Note: the PDK is modified. The flow below ran on ASAP7 with modified .lib files, in which the cells' delays, pin capacitances and power were randomly rescaled. The results are therefore not those of the original ASAP7. The other PDK files (.lef, .gds, wire RC) are unchanged.

[config.mk]
export PLATFORM = asap7
export DESIGN_NAME = sar_div_arbiter
export DESIGN_NICKNAME = d
export VERILOG_FILES = /design/src/rtl/sar_div_arbiter.sv
export SDC_FILE = /design/constraint.sdc
export NUM_CORES = 1
export LEC_CHECK = 0
export ABC_CLOCK_PERIOD_IN_PS = 440
export BUFFER_PORTS_ARGS = -buffer_cell BUFx4_ASAP7_75t_R
export CORE_ASPECT_RATIO = 0.6
export CORE_MARGIN = 1
export CORE_UTILIZATION = 43
export CORNER = WC
export DETAILED_ROUTE_END_ITERATION = 8
export PLACE_DENSITY_LB_ADDON = 0.15
export SYNTH_ARGS = -nofsm -noshare
export SYNTH_HDL_FRONTEND = slang
export SYNTH_SLANG_ARGS = --single-unit
export WC_NLDM_LIB_FILES = /design/modified/asap7sc7p5t_AO_RVT_SS_nldm_211120.lib /design/modified/asap7sc7p5t_INVBUF_RVT_SS_nldm_220122.lib /design/modified/asap7sc7p5t_OA_RVT_SS_nldm_211120.lib /design/modified/asap7sc7p5t_SIMPLE_RVT_SS_nldm_211120.lib /design/modified/asap7sc7p5t_SEQ_RVT_SS_nldm_220123.lib
[constraint.sdc]
# times in ps, capacitances in fF
create_clock -name clk -period 440 [get_ports clk]
set_clock_uncertainty 10 [all_clocks]
set_input_delay 88 -clock clk [delete_from_list [all_inputs] [get_ports clk]]
set_output_delay 88 -clock clk [all_outputs]
set_load 5 [all_outputs]
[src/rtl/sar_div_arbiter.sv]
// Round-robin arbiter that shares one SAR divider core among N_REQ requesters.
// Optional WAIT watchdog is enabled by defining SAR_DIV_ARB_TIMEOUT_EN.
module sar_div_arbiter #(
    parameter int BITS           = 16,
    parameter int N_REQ          = 4,
    parameter int TIMEOUT_CYCLES = 4096
) (
    input  logic                    clk,
    input  logic                    reset,
    input  logic [N_REQ-1:0]        req_valid_i,
    output logic [N_REQ-1:0]        req_ready_o,
    input  logic [N_REQ*BITS-1:0]   req_dividend_i,
    input  logic [N_REQ*BITS-1:0]   req_divisor_i,
    output logic [N_REQ-1:0]        rsp_valid_o,
    output logic [BITS-1:0]         rsp_result_o,
    output logic                    rsp_err_o,
    output logic                    div_start_o,
    output logic [BITS-1:0]         div_dividend_o,
    output logic [BITS-1:0]         div_divisor_o,
    input  logic [BITS-1:0]         div_result_i,
    input  logic                    div_ready_i
);

    localparam int PW = (N_REQ > 1) ? $clog2(N_REQ) : 1;

    typedef enum logic [1:0] {S_IDLE, S_START, S_WAIT, S_RESP} state_t;

    state_t            state_q, state_d;
    logic [PW-1:0]     ptr_q, ptr_d;
    logic [PW-1:0]     gnt_q, gnt_d;
    logic [BITS-1:0]   dvd_q, dvd_d;
    logic [BITS-1:0]   dvs_q, dvs_d;
    logic [BITS-1:0]   res_q, res_d;

    logic              grant_found;
    logic [PW-1:0]     grant_idx;
    logic [PW:0]       scan_sum;
    logic [BITS-1:0]   dvd_arr [N_REQ];
    logic [BITS-1:0]   dvs_arr [N_REQ];

    generate
        for (genvar gi = 0; gi < N_REQ; gi++) begin : g_req
            assign dvd_arr[gi]     = req_dividend_i[gi*BITS +: BITS];
            assign dvs_arr[gi]     = req_divisor_i[gi*BITS +: BITS];
            assign req_ready_o[gi] = !reset && (state_q == S_IDLE) && grant_found
                                     && (grant_idx == PW'(gi));
            assign rsp_valid_o[gi] = !reset && (state_q == S_RESP) && (gnt_q == PW'(gi));
        end
    endgenerate

    // First asserted request at or above the pointer, wrapping modulo N_REQ.
    always_comb begin
        grant_found = 1'b0;
        grant_idx   = '0;
        scan_sum    = '0;
        for (int k = 0; k < N_REQ; k++) begin
            scan_sum = {1'b0, ptr_q} + (PW+1)'(k);
            if (scan_sum >= (PW+1)'(N_REQ)) begin
                scan_sum = scan_sum - (PW+1)'(N_REQ);
            end
            if (!grant_found && req_valid_i[scan_sum[PW-1:0]]) begin
                grant_found = 1'b1;
                grant_idx   = scan_sum[PW-1:0];
            end
        end
    end

`ifdef SAR_DIV_ARB_TIMEOUT_EN
    localparam int CW = $clog2(TIMEOUT_CYCLES) + 1;
    logic [CW-1:0] cnt_q, cnt_d;
    logic          err_q, err_d;
`endif

    always_comb begin
        state_d = state_q;
        ptr_d   = ptr_q;
        gnt_d   = gnt_q;
        dvd_d   = dvd_q;
        dvs_d   = dvs_q;
        res_d   = res_q;
`ifdef SAR_DIV_ARB_TIMEOUT_EN
        cnt_d   = cnt_q;
        err_d   = err_q;
`endif
        case (state_q)
            S_IDLE: begin
                if (grant_found) begin
                    dvd_d   = dvd_arr[grant_idx];
                    dvs_d   = dvs_arr[grant_idx];
                    gnt_d   = grant_idx;
                    ptr_d   = (grant_idx == PW'(N_REQ-1)) ? '0 : grant_idx + 1'b1;
                    state_d = S_START;
                end
            end
            S_START: begin
`ifdef SAR_DIV_ARB_TIMEOUT_EN
                cnt_d   = '0;
`endif
                state_d = S_WAIT;
            end
            S_WAIT: begin
                // Core ready is only trusted after the start edge has cleared it.
                if (div_ready_i) begin
                    res_d   = div_result_i;
`ifdef SAR_DIV_ARB_TIMEOUT_EN
                    err_d   = 1'b0;
`endif
                    state_d = S_RESP;
                end
`ifdef SAR_DIV_ARB_TIMEOUT_EN
                else if (cnt_q == CW'(TIMEOUT_CYCLES-1)) begin
                    res_d   = '1;
                    err_d   = 1'b1;
                    state_d = S_RESP;
                end else begin
                    cnt_d   = cnt_q + 1'b1;
                end
`endif
            end
            S_RESP: begin
                state_d = S_IDLE;
            end
            default: begin
                state_d = S_IDLE;
            end
        endcase
    end

    always_ff @(posedge clk) begin
        if (reset) begin
            state_q <= S_IDLE;
            ptr_q   <= '0;
            gnt_q   <= '0;
            dvd_q   <= '0;
            dvs_q   <= '0;
            res_q   <= '0;
`ifdef SAR_DIV_ARB_TIMEOUT_EN
            cnt_q   <= '0;
            err_q   <= 1'b0;
`endif
        end else begin
            state_q <= state_d;
            ptr_q   <= ptr_d;
            gnt_q   <= gnt_d;
            dvd_q   <= dvd_d;
            dvs_q   <= dvs_d;
            res_q   <= res_d;
`ifdef SAR_DIV_ARB_TIMEOUT_EN
            cnt_q   <= cnt_d;
            err_q   <= err_d;
`endif
        end
    end

    // The core's reset pin is also held while the arbiter itself is in reset.
    assign div_start_o    = reset | (state_q == S_START);
    assign div_dividend_o = dvd_q;
    assign div_divisor_o  = dvs_q;
    assign rsp_result_o   = res_q;
`ifdef SAR_DIV_ARB_TIMEOUT_EN
    assign rsp_err_o      = err_q;
`else
    assign rsp_err_o      = 1'b0;
`endif

endmodule

[asap7_excerpts/config.mk]
# Excerpt of asap7/config.mk
# The design's config.mk overrides what is set with ?=.
export DONT_USE_CELLS          = *x1p*_ASAP7* *xp*_ASAP7*
export DONT_USE_CELLS          += SDF* ICG*
export IO_PLACER_H             ?= M4
export IO_PLACER_V             ?= M5
export MIN_ROUTING_LAYER       ?= M2
export MIN_CLK_ROUTING_LAYER   ?= M4
export MAX_ROUTING_LAYER       ?= M7
[asap7_excerpts/tech.lef]
# Excerpt of asap7/lef/asap7_tech_1x_201209.lef
LAYER M2
  TYPE ROUTING ;
  DIRECTION HORIZONTAL ;
  WIDTH 0.018 ;
  PITCH 0.045 0.036 ;
END M2
LAYER M3
  TYPE ROUTING ;
  DIRECTION VERTICAL ;
  PITCH 0.036 ;
  WIDTH 0.018 ;
END M3
LAYER M4
  TYPE ROUTING ;
  DIRECTION HORIZONTAL ;
  PITCH 0.048 ;
  WIDTH 0.024 ;
END M4
LAYER M5
  TYPE ROUTING ;
  DIRECTION VERTICAL ;
  PITCH 0.048 ;
  WIDTH 0.024 ;
END M5
LAYER M6
  TYPE ROUTING ;
  DIRECTION HORIZONTAL ;
  PITCH 0.064 ;
  WIDTH 0.032 ;
END M6
LAYER M7
  TYPE ROUTING ;
  DIRECTION VERTICAL ;
  PITCH 0.064 ;
  WIDTH 0.032 ;
  TYPE ROUTING ;
  DIRECTION VERTICAL ;
END M7
# Excerpt of asap7/lef/asap7sc7p5t_28_R_1x_220121a.lef
SITE asap7sc7p5t
  CLASS CORE ;
  SIZE 0.054 BY 0.270 ;
END asap7sc7p5t
[asap7_excerpts/setRC.tcl]
# Excerpt of asap7/setRC.tcl
# Resistance in kohm and capacitance in fF, per um of wire. Final timing uses extracted values instead.
set_layer_rc -layer M2 -resistance 4.62311E-02 -capacitance 1.84542E-01
set_layer_rc -layer M3 -resistance 3.63251E-02 -capacitance 1.53955E-01
set_layer_rc -layer M4 -resistance 2.03083E-02 -capacitance 1.89434E-01
set_layer_rc -layer M5 -resistance 1.93005E-02 -capacitance 1.71593E-01
set_layer_rc -layer M6 -resistance 1.18619E-02 -capacitance 1.76146E-01
set_layer_rc -layer M7 -resistance 1.25311E-02 -capacitance 1.47030E-01
set_wire_rc -signal -resistance 3.23151E-02 -capacitance 1.73323E-01
set_wire_rc -clock -resistance 5.13971E-02 -capacitance 1.44549E-01
[asap7_excerpts/modified/cells.lib]
/* modified .lib (not the original values) */
/* Excerpt of the modified library that the flow read. Cells: for some kinds of gate, the type with
   the most total area after synthesis (run 1). Some cells of the worst setup path after synthesis
   (run 1) are included. Delay tables are given for some arcs of that path, cut to the rows and
   columns near its slews and loads. Where several tables fit an arc's edges, the slowest sets its
   delay; tables that set no delay on this path are left out. Further tables are examples, with
   their first few index points only. All files have the units and conditions of the first. Other
   cells, attributes and tables are omitted. */
/* /design/modified/asap7sc7p5t_AO_RVT_SS_nldm_211120.lib (modified) */
library (asap7sc7p5t_AO_RVT_SS_nldm_211120) {
  delay_model : table_lookup;
  capacitive_load_unit (1,ff);
  leakage_power_unit : "1pW";
  time_unit : "1ps";
  voltage_unit : "1V";
  nom_voltage : 0.63;
  lu_table_template (delay_template_7x7_x1) {
    variable_1 : input_net_transition;
    variable_2 : total_output_net_capacitance;
  }
  power_lut_template (power_template_7x7_x1) {
    variable_1 : input_transition_time;
    variable_2 : total_output_net_capacitance;
  }
  cell (AO221x1_ASAP7_75t_R) {
    area : 0.1458;
    leakage_power () {
      value : 1676.86;
    }
    pin (Y) {
      direction : output;
      function : "(A1 * A2) + (B1 * B2) + (C)";
      timing () {
        related_pin : "A1";
        timing_sense : positive_unate;
        timing_type : combinational;
        cell_rise (delay_template_7x7_x1) {
          index_1 ("5, 10");
          index_2 ("0.72, 1.44, 2.88");
          values ( \
            "37.5215, 43.4063, 53.6562", \
            "38.9888, 44.8866, 55.1452" \
          );
        }
      }
      internal_power () {
        related_pin : "C";
        when : "(!A1 * !A2 * !B1 * !B2)";
        rise_power (power_template_7x7_x1) {
          index_1 ("5, 10, 20");
          index_2 ("0.72, 1.44, 2.88");
          values ( \
            "0.0747668, 0.0773465, 0.0796587", \
            "0.0735795, 0.0762234, 0.0786225", \
            "0.0708342, 0.0730548, 0.0753924" \
          );
        }
      }
    }
    pin (A1) {
      direction : input;
      capacitance : 0.629503;
    }
    pin (A2) {
      direction : input;
      capacitance : 0.582722;
    }
    pin (B1) {
      direction : input;
      capacitance : 0.696465;
    }
    pin (B2) {
      direction : input;
      capacitance : 0.649528;
    }
    pin (C) {
      direction : input;
      capacitance : 0.644969;
    }
  }
}
/* /design/modified/asap7sc7p5t_INVBUF_RVT_SS_nldm_220122.lib (modified) */
library (asap7sc7p5t_INVBUF_RVT_SS_nldm_211120) {
  lu_table_template (delay_template_7x7_x1) {
    variable_1 : input_net_transition;
    variable_2 : total_output_net_capacitance;
  }
  cell (BUFx12f_ASAP7_75t_R) {
    area : 0.26244;
    pin (Y) {
      direction : output;
      function : "A";
      timing () {
        related_pin : "A";
        timing_sense : positive_unate;
        timing_type : combinational;
        cell_fall (delay_template_7x7_x1) {
          index_1 ("10, 20, 40");
          index_2 ("5.76, 11.52");
          values ( \
            "19.6339, 22.3061", \
            "22.3757, 25.0559", \
            "27.647, 30.3887" \
          );
        }
      }
    }
    pin (A) {
      direction : input;
      capacitance : 2.3281;
    }
  }
  cell (BUFx2_ASAP7_75t_R) {
    area : 0.0729;
    leakage_power () {
      value : 1867.04;
    }
    pin (Y) {
      direction : output;
      function : "A";
    }
    pin (A) {
      direction : input;
      capacitance : 0.541955;
    }
  }
  cell (BUFx6f_ASAP7_75t_R) {
    area : 0.1458;
    pin (Y) {
      direction : output;
      function : "A";
      timing () {
        related_pin : "A";
        timing_sense : positive_unate;
        timing_type : combinational;
        cell_fall (delay_template_7x7_x1) {
          index_1 ("5, 10, 20, 40");
          index_2 ("2.88, 5.76, 11.52");
          values ( \
            "18.0447, 20.6488, 24.986", \
            "19.5003, 22.0552, 26.3546", \
            "22.1823, 24.7882, 29.1353", \
            "27.4804, 30.1041, 34.4284" \
          );
        }
      }
    }
    pin (A) {
      direction : input;
      capacitance : 1.19759;
    }
  }
  cell (INVx1_ASAP7_75t_R) {
    area : 0.04374;
    leakage_power () {
      value : 891.019;
    }
    pin (Y) {
      direction : output;
      function : "!A";
      timing () {
        related_pin : "A";
        timing_sense : negative_unate;
        timing_type : combinational;
        cell_rise (delay_template_7x7_x1) {
          index_1 ("5, 10, 20");
          index_2 ("0.72, 1.44");
          values ( \
            "5.66354, 8.33528", \
            "6.67213, 9.36231", \
            "8.6697, 11.4164" \
          );
        }
      }
    }
    pin (A) {
      direction : input;
      capacitance : 0.671369;
    }
  }
}
/* /design/modified/asap7sc7p5t_OA_RVT_SS_nldm_211120.lib (modified) */
library (asap7sc7p5t_OA_RVT_SS_nldm_211120) {
  lu_table_template (delay_template_7x7_x1) {
    variable_1 : input_net_transition;
    variable_2 : total_output_net_capacitance;
  }
  power_lut_template (power_template_7x7_x1) {
    variable_1 : input_transition_time;
    variable_2 : total_output_net_capacitance;
  }
  cell (OA211x2_ASAP7_75t_R) {
    area : 0.11664;
    leakage_power () {
      value : 4107.84;
    }
    pin (Y) {
      direction : output;
      function : "(A1 * B * C) + (A2 * B * C)";
      timing () {
        related_pin : "C";
        timing_sense : positive_unate;
        timing_type : combinational;
        when : "(A1 * A2 * B)";
        cell_fall (delay_template_7x7_x1) {
          index_1 ("10, 20");
          index_2 ("1.44, 2.88, 5.76, 11.52");
          values ( \
            "54.0447, 60.0124, 69.3735, 84.8034", \
            "57.243, 63.2205, 72.5355, 88.0533" \
          );
        }
      }
      timing () {
        related_pin : "C";
        timing_sense : positive_unate;
        timing_type : combinational;
        when : "(A1 * !A2 * B)";
        cell_fall (delay_template_7x7_x1) {
          index_1 ("10, 20");
          index_2 ("1.44, 2.88, 5.76");
          values ( \
            "53.8109, 59.9886, 69.6279", \
            "57.0262, 63.2025, 72.8606" \
          );
        }
      }
      internal_power () {
        related_pin : "C";
        when : "(!A1 * A2 * B)";
        rise_power (power_template_7x7_x1) {
          index_1 ("5, 10, 20");
          index_2 ("1.44, 2.88, 5.76");
          values ( \
            "0.112479, 0.115427, 0.119618", \
            "0.11195, 0.114906, 0.119136", \
            "0.111019, 0.11421, 0.118381" \
          );
        }
      }
    }
    pin (A1) {
      direction : input;
      capacitance : 0.601849;
    }
    pin (A2) {
      direction : input;
      capacitance : 0.640266;
    }
    pin (B) {
      direction : input;
      capacitance : 0.485373;
    }
    pin (C) {
      direction : input;
      capacitance : 0.498957;
    }
  }
}
/* /design/modified/asap7sc7p5t_SIMPLE_RVT_SS_nldm_211120.lib (modified) */
library (asap7sc7p5t_SIMPLE_RVT_SS_nldm_211120) {
  lu_table_template (delay_template_7x7_x1) {
    variable_1 : input_net_transition;
    variable_2 : total_output_net_capacitance;
  }
  cell (AND2x2_ASAP7_75t_R) {
    area : 0.08748;
    leakage_power () {
      value : 3003.75;
    }
    pin (Y) {
      direction : output;
      function : "(A * B)";
    }
    pin (A) {
      direction : input;
      capacitance : 0.59517;
    }
    pin (B) {
      direction : input;
      capacitance : 0.652216;
    }
  }
  cell (AND4x2_ASAP7_75t_R) {
    area : 0.11664;
    pin (Y) {
      direction : output;
      function : "(A * B * C * D)";
      timing () {
        related_pin : "D";
        timing_sense : positive_unate;
        timing_type : combinational;
        cell_fall (delay_template_7x7_x1) {
          index_1 ("20, 40, 80");
          index_2 ("1.44, 2.88");
          values ( \
            "24.6759, 28.1265", \
            "30.2387, 33.6623", \
            "38.8929, 42.5155" \
          );
        }
      }
    }
    pin (A) {
      direction : input;
      capacitance : 0.734051;
    }
    pin (B) {
      direction : input;
      capacitance : 0.678493;
    }
    pin (C) {
      direction : input;
      capacitance : 0.673666;
    }
    pin (D) {
      direction : input;
      capacitance : 0.697171;
    }
  }
  cell (NAND2x1_ASAP7_75t_R) {
    area : 0.08748;
    leakage_power () {
      value : 1142.29;
    }
    pin (Y) {
      direction : output;
      function : "(!A) + (!B)";
      timing () {
        related_pin : "A";
        timing_sense : negative_unate;
        timing_type : combinational;
        cell_rise (delay_template_7x7_x1) {
          index_1 ("5, 10");
          index_2 ("0.72, 1.44, 2.88");
          values ( \
            "11.3222, 14.9123, 21.9412", \
            "12.5658, 16.1867, 23.2448" \
          );
        }
      }
    }
    pin (A) {
      direction : input;
      capacitance : 1.01739;
    }
    pin (B) {
      direction : input;
      capacitance : 1.01689;
    }
  }
  cell (OR4x1_ASAP7_75t_R) {
    area : 0.10206;
    pin (Y) {
      direction : output;
      function : "(A) + (B) + (C) + (D)";
      timing () {
        related_pin : "D";
        timing_sense : positive_unate;
        timing_type : combinational;
        cell_fall (delay_template_7x7_x1) {
          index_1 ("10, 20");
          index_2 ("1.44, 2.88, 5.76, 11.52");
          values ( \
            "59.0822, 68.3726, 83.7583, 110.96", \
            "60.7411, 70.0286, 85.4111, 112.611" \
          );
        }
      }
    }
    pin (A) {
      direction : input;
      capacitance : 0.819902;
    }
    pin (B) {
      direction : input;
      capacitance : 0.754622;
    }
    pin (C) {
      direction : input;
      capacitance : 0.748662;
    }
    pin (D) {
      direction : input;
      capacitance : 0.77692;
    }
  }
  cell (OR5x1_ASAP7_75t_R) {
    area : 0.11664;
    leakage_power () {
      value : 916.607;
    }
    pin (Y) {
      direction : output;
      function : "(A) + (B) + (C) + (D) + (E)";
    }
    pin (A) {
      direction : input;
      capacitance : 0.714926;
    }
    pin (B) {
      direction : input;
      capacitance : 0.643414;
    }
    pin (C) {
      direction : input;
      capacitance : 0.641127;
    }
    pin (D) {
      direction : input;
      capacitance : 0.643022;
    }
    pin (E) {
      direction : input;
      capacitance : 0.698072;
    }
  }
  cell (TIELOx1_ASAP7_75t_R) {
    area : 0.04374;
    leakage_power () {
      value : 3.78965;
    }
    pin (L) {
      direction : output;
      function : "0";
    }
  }
  cell (XNOR2x2_ASAP7_75t_R) {
    area : 0.16038;
    leakage_power () {
      value : 6067.93;
    }
    pin (Y) {
      direction : output;
      function : "(A * B) + (!A * !B)";
      timing () {
        related_pin : "A";
        timing_sense : positive_unate;
        timing_type : combinational;
        when : "B";
        cell_rise (delay_template_7x7_x1) {
          index_1 ("5, 10, 20");
          index_2 ("1.44, 2.88");
          values ( \
            "22.5581, 26.7212", \
            "23.4943, 27.6589", \
            "25.3394, 29.4964" \
          );
        }
      }
    }
    pin (A) {
      direction : input;
      capacitance : 1.12774;
    }
    pin (B) {
      direction : input;
      capacitance : 1.07349;
    }
  }
}
/* /design/modified/asap7sc7p5t_SEQ_RVT_SS_nldm_220123.lib (modified) */
library (asap7sc7p5t_SEQ_RVT_SS_nldm_220123) {
  lu_table_template (delay_template_7x7) {
    variable_1 : input_net_transition;
    variable_2 : total_output_net_capacitance;
  }
  power_lut_template (passive_power_template_7x1) {
    variable_1 : input_transition_time;
  }
  cell (DFFHQNx1_ASAP7_75t_R) {
    area : 0.2916;
    leakage_power () {
      value : 3337.13;
    }
    pin (QN) {
      direction : output;
      function : "IQN";
      timing () {
        related_pin : "CLK";
        timing_sense : non_unate;
        timing_type : rising_edge;
        cell_rise (delay_template_7x7) {
          index_1 ("5, 10");
          index_2 ("0.72, 1.44");
          values ( \
            "50.9812, 56.6357", \
            "52.3184, 57.969" \
          );
        }
      }
    }
    pin (CLK) {
      direction : input;
      capacitance : 0.455571;
      internal_power () {
        when : "(!D * !QN)";
        fall_power (passive_power_template_7x1) {
          index_1 ("5, 10");
          values ( \
            "0.248216, 0.247059" \
          );
        }
      }
    }
    pin (D) {
      direction : input;
      capacitance : 0.535221;
    }
    ff (IQN,IQNN) {
      clocked_on : "CLK";
      next_state : "!D";
    }
  }
}
The following results are with the modified .lib, not the original.
== Use of the excerpt's cells after synthesis (run 1) ==
Cells by type
  DFFHQNx1: count 54, area 15.746 um2
  OA211x2: count 120, area 13.997 um2
  AO221x1: count 33, area 4.811 um2
  BUFx2: count 47, area 3.426 um2
  INVx1: count 61, area 2.668 um2
  NAND2x1: count 22, area 1.925 um2
  BUFx12f: count 3, area 0.787 um2
  AND2x2: count 5, area 0.437 um2
  BUFx6f: count 2, area 0.292 um2
  XNOR2x2: count 1, area 0.160 um2
  AND4x2: count 1, area 0.117 um2
  OR5x1: count 1, area 0.117 um2
  OR4x1: count 1, area 0.102 um2
  TIELOx1: count 1, area 0.044 um2
  other types (13): count 86, area 8.486 um2
  all cells: count 438, area 53.115 um2

== Slew, load and delay along the worst setup path after synthesis (run 1) ==
OpenSTA, ideal clock, no wires.
Start of the path
  path kind: input-to-output
  input arrival: 88.0 ps
Arc by arc
  BUFx6f: timing arc A->Y, transitions fall->fall, input slew 0.0 ps, fanout 7, load capacitance 5.09 fF, cell delay 18.6 ps, output arrival 106.6 ps
  OR4x1: timing arc D->Y, transitions fall->fall, input slew 12.3 ps, fanout 4, load capacitance 3.17 fF, cell delay 70.3 ps, output arrival 176.9 ps
  AND4x2: timing arc D->Y, transitions fall->fall, input slew 43.3 ps, fanout 3, load capacitance 1.81 fF, cell delay 31.8 ps, output arrival 208.8 ps
  OA211x2: timing arc C->Y, transitions fall->fall, input slew 12.4 ps, fanout 1, load capacitance 1.20 fF, cell delay 53.8 ps, output arrival 262.6 ps
  BUFx6f: timing arc A->Y, transitions fall->fall, input slew 22.1 ps, fanout 7, load capacitance 9.78 fF, cell delay 28.4 ps, output arrival 290.9 ps
  BUFx12f: timing arc A->Y, transitions fall->fall, input slew 18.2 ps, fanout 10, load capacitance 6.73 fF, cell delay 22.3 ps, output arrival 313.3 ps
  OA211x2: timing arc C->Y, transitions fall->fall, input slew 10.5 ps, fanout 1, load capacitance 5.00 fF, cell delay 67.3 ps, output arrival 380.5 ps
At the end point
  arrival: 380.5 ps
  required time: 342.0 ps
  setup slack: -38.5 ps

The following results are with the modified .lib, not the original.
==> results of run 1 <==
worst max-delay path by stage:
stage	start	endpoint	slack [ps]	cells past startpoint
floorplan	req_valid_i[2]	req_ready_o[2]	-23	7
global placement	req_valid_i[1]	req_ready_o[3]	-10	7
detailed placement	req_valid_i[1]	req_ready_o[3]	-12	7
CTS	ptr_q[0]$_SDFFE_PP0P_	req_ready_o[2]	-9	5
global route	ptr_q[0]$_SDFFE_PP0P_	req_ready_o[2]	-17	5
finish	ptr_q[0]$_SDFFE_PP0P_	req_ready_o[2]	-7	5
kinds of logic after synthesis:
family,Yosys count,share of synthesized area (%)
compound gates,227,49.0
buf+inv,115,13.8
flops,54,29.6
simple gates,39,6.86
xor+xnor,2,0.604
other cells,1,0.0823
critical path, delay by kind of cell (launching register included):
family,cells,cell delay [ps]
AO/OA/AOI/OAI,3,153
flip-flops,1,74
buffers and inverters,2,53
placed cells by master (no fill, tap or decap), drive strengths merged, types with 2 or more instances in the layout:
master	n
OAI21	2
BUF	266
OA211	120
AND3	3
OA21	33
AND2	5
AO221	33
NAND2	22
DFFHQN	54
INV	64
AO21	36
AND5	3
area by class of cell:
type                            instances  area (µm²)
Clock buffer                            5       0.510
Clock inverter                          3       0.233
Fill cell                             619        42.4
Inverter                               61        2.67
Multi-Input combinational cell        268        30.1
Sequential cell                        54        15.7
Tap cell                               62        1.81
Tie cell                                1      0.0437
Timing Repair Buffer                  261        26.3
timing repair:
item	in CTS	in global routing
gates resized for setup	9	6
endpoints found under the setup margin	4	4
pin swaps	4	9
hold buffers	0	0
setup buffers	9	7
cloned	0	0
flip-flops by register name, summed over array words and instances, names as in the netlist:
register        cells
div_dividend_o     16
state_q             2
gnt_q               2
rsp_result_o       16
div_divisor_o      16
ptr_q               2
routing by layer:
layer  GRT usage [%]  vias to the layer above  wire [µm]
M7                 0                        -          0
M6                 0                        0          0
M4              7.32                      119        316
M3              19.0                      498        661
M1                 -                     2061          -
M2              26.2                     2758        604
M5              3.86                        0        104
through the flow:
step | setup WS [ps] | area, µm² | utilization [%] | total power [µW]
2_1_floorplan | -22.5 | 53.2 | - | 329
3_3_place_gp | -10.3 | 75.0 | 62.6 | 415
3_5_place_dp | -11.9 | 75.0 | 62.6 | 416
4_1_cts | -9.31 | 76.7 | 64.0 | 479
5_1_grt | -16.8 | 77.3 | 64.6 | 500
6_report | -6.95 | 77.3 | 64.6 | 482
where the power goes:
group / internal, µW / switching (µW)
logic: 147 / 179
registers: 87.7 / 10.7
clock network: 16.7 / 40.1
total: 251 / 230
==> results.txt, run 1 <==
The run finished, with violations left. The final reports fail on setup timing. The arrival time of data at the critical path endpoint came out at between 300 and 400 ps. Entering global routing, the biggest net connects 35 pins.

The die outline area is about 170 µm². After synthesis, the cell types taking the most area are DFFHQNx1 30%, OA211x2 26%, AO221x1 9.1%. The number of rows in the core area came out at 31. The core region is between 100 and 150 µm².

After layout, the worst setup slack is -6.95 ps. The share of the yosys chip area belonging to registers is 29.6%. The critical path goes through BUFx3, AO21x1, OA211x2, OA211x2, BUFx6f.

The first-pass GRT wire length is roughly 2.6 mm. The destination of the worst hold path is gnt_q[0]$_SDFFE_PP0P_. The post-synthesis register bit count is 54.

The area overhead of the layout relative to synthesis came out at 45.6%. At the worst endpoint, the required time is approximately 340 ps. The via count of the first global-routing pass is roughly 5,100. The per-cell routed wire length is 2.36 µm. After detailed routing, the total wire length is around 1.7 mm. Along the worst path, the maximum fanout reaches 4. Hold timing on the final database bottoms out at a slack of a little under 30 ps. The count of synthesis-stage warnings from yosys is 1. For this run, the number of standard cells in the final layout without fillers is 715. Setup repair after global routing could not meet its margin everywhere.

The tightest min-delay check is of the input pin to flip-flop type. Before antenna repair, the detailed router went through 4 iterations. The normalized max-slew margin came out at 59.1%. The critical path in this run is classified as flip-flop to output pin. The clock edge transition at the registers on the reported setup and hold paths came out at approximately 39 ps.

The synthesized net count is around 590. The power density normalized to cell area came out at 6240 mW/mm². The share of Yosys cell area claimed by the top area cell type came out at 29.6%.

STA classifies the critical path startpoint as a flip-flop. In the post-synthesis netlist, the cell with the most instances is OA211x2. In the final layout, the share of cells above drive strength 1 is approximately two thirds.

The maximum achievable frequency came out at 2240 MHz. The number of port buffers is between 200 and 250. The CTS tree is built. The total negative slack for setup checks came out at -9.96 ps. The capturing point of the worst reg2reg path is div_dividend_o[6]$_SDFFE_PP0P_.

The number of clock buffers inserted by TritonCTS came out at 5. The global route total overflow is 0. The number of I/O pins came out at 209. The height of the chip came out at ~11 µm. IR analysis of the VDD net gives a maximum drop of ~0.002 V. The global-route usage over all layers is between 10% and 20%. The slowest stage of the critical path is the DFFHQNx1 cell. The number of DRC markers in iteration 0 came out at between 150 and 200.

The later pin in the worst-skew pair is clocked with a latency of approximately 67 ps. The final layout contains approximately 800 nets. The sink count of the clock tree is between 50 and 60.

The largest stage delay on the critical path is around 74 ps. The count of unresolved DRC violations after routing is 0. Dividing the detail-routed via count by the number of cells gives approximately 7.6.

The final clock period utilization by the worst path is 102%. The maximum clock insertion buffer count is 2. The deepest level of the CTS H-tree is 2. The initial utilization of the core area, before any placement, comes to 44.3%. The max-slew violation count is 0.

The remaining number of nets flagged by the antenna check after routing is 0. The number of max-cap violations came out at 0. Setup violations remaining at the end of the flow were counted as 2. The number of cell instances on the worst register-to-register path is 8. Once placement completed, the tool counted placed cells totaling 691. By count the netlist is led by 120 x OA211x2, 61 x INVx1, 54 x DFFHQNx1. The post-synthesis instance total is 438. Once detailed placement completed, the half-perimeter wirelength came to 1.27 mm. The total inserted antenna cells is 0. Counting I/O delays and the setup requirement, the final critical path takes roughly 450 ps. The tree is rooted in a BUFx4.

The share of synthesized flip-flops with an asynchronous set or reset is 0%. The average footprint of a synthesized cell is about 0.12 µm². The routed layout has ~5,400 vias. The top flip-flop cell by instance count after synthesis is DFFHQNx1. Summing every instance area after synthesis gives 53.1 µm². The leakage dissipation is 1.37 µW. DFFHQNx1 takes more of the synthesized area than any other cell. In this run, distinct cell masters in the synthesized netlist total 27. The internal reg-to-reg setup slack came out at between 20 and 30 ps. Counting instances, the worst hold path has a depth of 2. The hold violation total from the final report is 0. The worst setup path is captured at an output pin. The cell that appears most often on the critical path is OA211x2. In this run the critical register-to-register path is launched from ptr_q[1]$_SDFFE_PP0P_. The launch point of the worst hold path is reset. For the pin with the worst max-slew slack, the measured transition is about 130 ps. The routability congestion estimate is about 0.57. The die boundary width is approximately 16 µm.
Power figures use the tool's default switching activity.
==> inputs of run 2 (changes only) <==
--- a/config.mk
+++ b/config.mk
@@ -6,13 +6,14 @@
 export NUM_CORES = 1
 export LEC_CHECK = 0
 export ABC_CLOCK_PERIOD_IN_PS = 440
-export BUFFER_PORTS_ARGS = -buffer_cell BUFx4_ASAP7_75t_R
 export CORE_ASPECT_RATIO = 0.6
 export CORE_MARGIN = 1
-export CORE_UTILIZATION = 43
+export CORE_UTILIZATION = 55
 export CORNER = WC
 export DETAILED_ROUTE_END_ITERATION = 8
+export DONT_BUFFER_PORTS = 1
 export PLACE_DENSITY_LB_ADDON = 0.15
+export SETUP_SLACK_MARGIN = 30.0
 export SYNTH_ARGS = -nofsm -noshare
 export SYNTH_HDL_FRONTEND = slang
 export SYNTH_SLANG_ARGS = --single-unit
The following results are with the modified .lib, not the original.
==> run 2 against run 1 <==
Effect of this change: the run now ends clean; wire length shrank 13%; core utilization shrank 4.4 points; first-iteration DRC count grew 29%; sequential cell count is the same; global-route usage grew 0.37 points; clock power grew 12%; sequential share of layout area grew 8.1 points; worst setup slack gained 7.0 ps; largest power group unchanged.
==> results.txt, run 2 (same netlist as run 1, synthesis figures left out) <==
The flow ran to the end, and the final reports show no timing, DRC or antenna violations. In this run the worst hold path is classified as input pin to flip-flop. The final net count came out at between 500 and 600.

The global-route usage over all layers is between 10% and 20%. The routability congestion estimate is roughly 0.57. In the routed layout, each cell is associated on average with a via count of 9.41. Summed over all failing endpoints, the final setup total negative slack is 0 ps. Walking the worst path, the cells encountered are NAND2x1, AO21x1, OA211x2, BUFx10, AND2x4. Setup violations remaining at the end of the flow were counted as 0. The final clock period utilization by the worst path came out at approximately 100%. The total inserted antenna cells is 0. The area overhead of the layout relative to synthesis came out at 4.31%. Of the cells placed in the final design, the portion with a size suffix greater than 1 is about half. The maximum achievable frequency is roughly 2300 MHz. In this run the deepest clock path goes through 2 buffers. The worst setup path is launched from a flip-flop. The normalized max-slew margin came out at around 45%. The insertion delay of the later-clocked pin in the worst-skew pair is about 66 ps. The number of port buffers is 0. For flop-to-flop paths, the worst setup slack is around 23 ps.

The starting density of the core came out at between 50 and 60%. The half-perimeter wire length after placement is roughly 1.1 mm. The power density normalized to cell area is 7730 mW/mm². The number of I/O pins came out at around 210. The hold violation total from the final report came out at 0.

The first global-routing pass estimated 2.08 mm of wire. The global route total overflow came out at 0. Setup repair after global routing could not meet its margin everywhere.

The final period demand of the worst path came out at approximately 440 ps. TritonCTS built the clock tree. For the worst setup path, the data required time is roughly 340 ps.

Data arrives at the worst endpoint at around 340 ps. The master cell of the clock root buffer is BUFx4. The total number of vias is around 4,500. The die is 14.7 µm wide. The slew at the pin with the worst max-slew slack came out at between 150 and 200 ps.

Entering global routing, the biggest net connects 36 pins. CTS saw between 50 and 60 sinks. The worst setup path is captured at an output pin.

The die outline area came out at ~140 µm². The leakage dissipation came out at approximately 0.93 µW. In the layout the commonest cells are 120 x OA211x2, 61 x INVx1, 53 x DFFHQNx1. After detailed routing, the average wire length per cell comes to 3.03 µm.

The via count of the first global-routing pass was between 3,000 and 4,000. The clock edge transition at the registers on the reported setup and hold paths is approximately 38 ps. The H-tree generated during clock tree synthesis spans 2 levels. The height of the chip came out at just under 10 µm. The floorplan has 27 rows. The number of clock buffers inserted by TritonCTS is 5. The largest stage delay on the critical path is around 77 ps.

The routed wire length came out at about 1.5 mm. Overall power consumption after layout is estimated at ~430 µW. The number of DRC markers in iteration 0 is between 200 and 250. The highest net fanout along the worst path came out at 33.

Measured on the finished design, the core utilization comes to 60.1%. The area of the core region is 92.1 µm². The tool flagged a number of max-cap violations equal to 0. IR analysis of the VDD net gives a maximum drop of between 0.002 and 0.0025 V. The max-slew violation count was 0.

The count of unresolved DRC violations after routing is 0. The worst setup path is of the flip-flop to output pin kind. The most frequent standard cell in the layout excluding fill and tap cells is OA211x2. The count of buffering cells on the critical path with inverters included came out at 1.

On the critical path, the stage with the largest delay is an instance of DFFHQNx1. The count of nets left with antenna violations once routing finished came out at 0. Before antenna repair, the detailed router went through 4 iterations.

On the critical path the largest part of the delay comes from compound AO/OA/AOI/OAI gates.
==> run 2: changes by cell type in the layout (fill, tap and decap cells not counted), sizes merged <==
cell  previous run  this run
BUF            266        43
INV             64        62
==> run 2: worst paths after layout <==
check / startpoint / end / depth (start not counted)
setup / recovery: ptr_q[0]$_SDFFE_PP0P_ / req_ready_o[3] / 5
hold / removal: reset / gnt_q[0]$_SDFFE_PP0P_ / 2
setup reg to reg: ptr_q[1]$_SDFFE_PP0P_ / div_dividend_o[7]$_SDFFE_PP0P_ / 9
hold reg to reg: gnt_q[0]$_SDFFE_PP0P_ / gnt_q[0]$_SDFFE_PP0P_ / 3
==> run 2: power by group <==
group | internal [µW] | leakage (µW) | switching, µW
logic | 97.5 | 0.759 | 167
clock network | 25.6 | 0.0160 | 38.0
registers | 87.9 | 0.156 | 10.8
==> run 2: layout make-up <==
cell class	count	area (µm²)
Sequential cell	54	15.8
Timing Repair Buffer	36	4.26
Tap cell	54	1.57
Fill cell	488	36.7
Tie cell	1	0.0437
Inverter	61	2.67
Clock inverter	1	0.0729
Multi-Input combinational cell	268	30.2
Clock buffer	7	0.846
==> run 2: metal layers <==
layer	global-route usage [%]	share of wire [%]	wire length, µm
M2	25.9	33	488
M3	18.2	36	530
M4	8.30	20	297
M5	6.22	9.9	145
M6	0	0	0
M7	0	0	0
==> run 2: timing repair <==
action | 4_1_cts | 5_1_grt
setup buffers | 7 | 5
pin swaps | 3 | 6
cloned | 0 | 2
hold buffers | 1 | 0
endpoints found under the setup margin | 5 | 36
resized for setup | 13 | 26
hold endpoints to repair | 1 | 0
==> run 2: through the flow <==
step	cells	cell area [µm²]	setup slack, ps	hold WS [ps]
CTS	475	54.0	5.26	19.5
global placement	459	52.0	30.6	74.6
detailed placement	459	52.0	29.6	74.3
global route	482	55.4	-7.96	17.2
finish	482	55.4	0.0678	19.2
floorplan	438	53.3	-22.5	73.2
==> inputs of run 3 (changes only) <==
--- a/config.mk
+++ b/config.mk
@@ -13,7 +13,7 @@
 export DETAILED_ROUTE_END_ITERATION = 8
 export DONT_BUFFER_PORTS = 1
 export PLACE_DENSITY_LB_ADDON = 0.15
-export SETUP_SLACK_MARGIN = 30.0
+export SETUP_SLACK_MARGIN = 50.0
 export SYNTH_ARGS = -nofsm -noshare
 export SYNTH_HDL_FRONTEND = slang
 export SYNTH_SLANG_ARGS = --single-unit
The following results are with the modified .lib, not the original.
==> run 3 against run 2 <==
Effect of this change: register-to-register slack lost 22 ps; count of clock-buffer cells in the layout is the same; sequential cell count is the same.
==> results.txt, run 3 (same netlist as run 1, synthesis figures left out) <==
The final standard cell area without fillers is slightly below 60 µm². The maximum achievable frequency came out at about 2300 MHz. From synthesis to final layout, the design area changed by 9.69%. Leaving out fill and tap cells, the most frequent cell in the layout is OA211x2.

The clock edge transition at the registers on the reported setup and hold paths is between 30 and 40 ps. The worst hold path class is input pin to flip-flop. The worst ir drop on vdd came out at between 0.002 and 0.0025 V. The number of iterations in the first detailed-routing pass is 4. Entering global routing, the biggest net connects 36 pins. For this run, design rule violations remaining after detail routing come to 0.

The final route contains ~4,600 vias. The die boundary width came out at approximately 15 µm. After detailed routing, the number of vias per cell comes to between 9 and 10. The remaining number of nets flagged by the antenna check after routing came out at 0. The worst setup path is of the flip-flop to output pin kind.

The arrival time of data at the critical path endpoint came out at approximately 340 ps. The count of buffers added on input and output ports is 0. The number of cell instances on the worst register-to-register path came out at 11.

The number of max-cap violations came out at 0. The area after detailed placement came out at just over 50 µm². Summed over all cells, the static leakage comes to 0.997 µW. The CTS tree is built. The startpoint identified for the worst hold timing path is reset. The max-slew violation count is 0.

The utilization of the core after routing is between 60% and 70%. The flow ran to the end, and the final reports show no timing, DRC or antenna violations. The worst setup path is captured at an output pin. The starting density of the core came out at between 50% and 60%.

In the post-route analysis, the smallest setup slack over all paths is ~1.2 ps. The number of buffers and inverters on the critical path is 1. Among all stages on the critical path, the largest delay is contributed by DFFHQNx1.

The cell depth of the worst hold path came out at 2. During I/O placement, the number of pins put on the boundary was around 210. The detailed router finished its first iteration with roughly 240 violations. The insertion delay of the later-clocked pin in the worst-skew pair came out at 66 ps.

At the worst endpoint, the required time is roughly 340 ps. OpenSTA, run right after detailed placement, puts the worst setup slack at slightly below 30 ps. The per-cell routed wire length is between 3 and 4 µm. The number of rows in the core area came out at 27. The internal reg-to-reg setup slack is between 1.5 and 2 ps. Of all nets on the critical path, the largest fanout is 33. Leaving out fill and tap cells, the most frequent cells in the layout are 120 x OA211x2, 61 x INVx1, 53 x DFFHQNx1. STA classifies the critical path startpoint as a flip-flop. In the finished design, the share of the clock period the worst path needs comes to between 90% and 100%. The sink count of the clock tree is 54. The fraction of final layout cells with drive strength greater than 1 came out at about half. The normalized max-slew margin is a little under half. The number of clock buffers inserted by TritonCTS is 5. The via count of the first global-routing pass came out at 4,055.

After the last flow step, the layout net total stands at 591. The power density normalized to cell area is 7830 mW/mm². The height of the chip came out at between 9 and 10 µm. For the pin with the worst max-slew slack, the measured transition is around 180 ps.

The launch point of the worst reg-to-reg path is ptr_q[1]$_SDFFE_PP0P_. The die outline area came out at roughly 140 µm². The total inserted antenna cells is 0.

Detailed placement ended at an HPWL of about 1.1 mm. The cell type group with the largest total delay on the critical path is compound AO/OA/AOI/OAI gates. Setup violations remaining at the end of the flow were counted as 0. The longest clock path from root to sink contains 2 buffers. The global-route usage over all layers is 12.1%.

The area of the core region is roughly 92 µm². The routed wire length came out at about 1.5 mm. The clock period could shrink to 439 ps. The first global-routing pass estimated 2.14 mm of wire.

The path with the worst hold slack has its endpoint at gnt_q[0]$_SDFFE_PP0P_. The global route total overflow is 0. The most critical setup path has its startpoint at ptr_q[0]$_SDFFE_PP0P_. The completed layout was analyzed and its total power is ~460 µW.

The final-layout worst hold slack is between 20 and 25 ps. The deepest level of the CTS H-tree came out at 2. The hold violation total from the final report is 0. The congestion estimate from routability-driven global placement came to roughly 0.57. The count of filler cells inserted in the layout came out at approximately 480. The worst register-to-register path ends at div_divisor_o[2]$_SDFFE_PP0P_. The largest stage delay on the critical path came out at around 78 ps. The tree is rooted in a BUFx4.

Setup repair after global routing could not meet its margin everywhere. The critical path goes through NAND2x1, AO21x1, OA211x2, BUFx10, AND2x4.
## run 3: metal layers
metal  vias up  GRT usage (%)  wire length, µm
M1        1637              -                -
M2        2324           26.5              513
M3         503           18.7              546
M4         128           8.56              305
M5           0           6.63              148
M6           0              0                0
M7           -              0                0
## run 3: through the flow
stage	instances	TNS, ps
after detailed placement	459	0
after floorplan	438	-22.5
after global placement	459	0
after global routing	495	-37.4
after CTS	481	0
final	495	0
## run 3: worst max-delay path by stage
stage                                end  slack, ps  cells after the start
after floorplan           req_ready_o[2]        -23                      7
after global placement    req_ready_o[3]         31                      5
after detailed placement  req_ready_o[3]         30                      5
after CTS                 req_ready_o[2]          5                      4
after global routing      req_ready_o[3]         -8                      5
final                     req_ready_o[3]          1                      5
## run 3: cell type report
class	count	area (µm²)	area share (%)
tie	1	0.0437	0.0751
timing repair buffer	49	7.12	12.2
tap	54	1.57	2.70
clock inverter	1	0.0729	0.125
sequential	54	15.8	27.1
inverter	61	2.67	4.58
clock buffer	7	0.846	1.45
multi-input combinational	268	30.2	51.8
## run 3: timing repair
action                                 in CTS  in global routing
setup buffers                              10                  9
hold buffers                                1                  0
endpoints found under the hold margin       1                  0
gates resized for setup                    39                 31
setup endpoints to repair                  36                 37
cloned                                      3                  5
pin swaps                                   4                 26
## run 3: power breakdown
group / total [µW] / internal [µW] / switching (µW)
logic: 294 / 119 / 174
registers: 99.0 / 87.9 / 11.0
clock network: 63.7 / 25.6 / 38.1
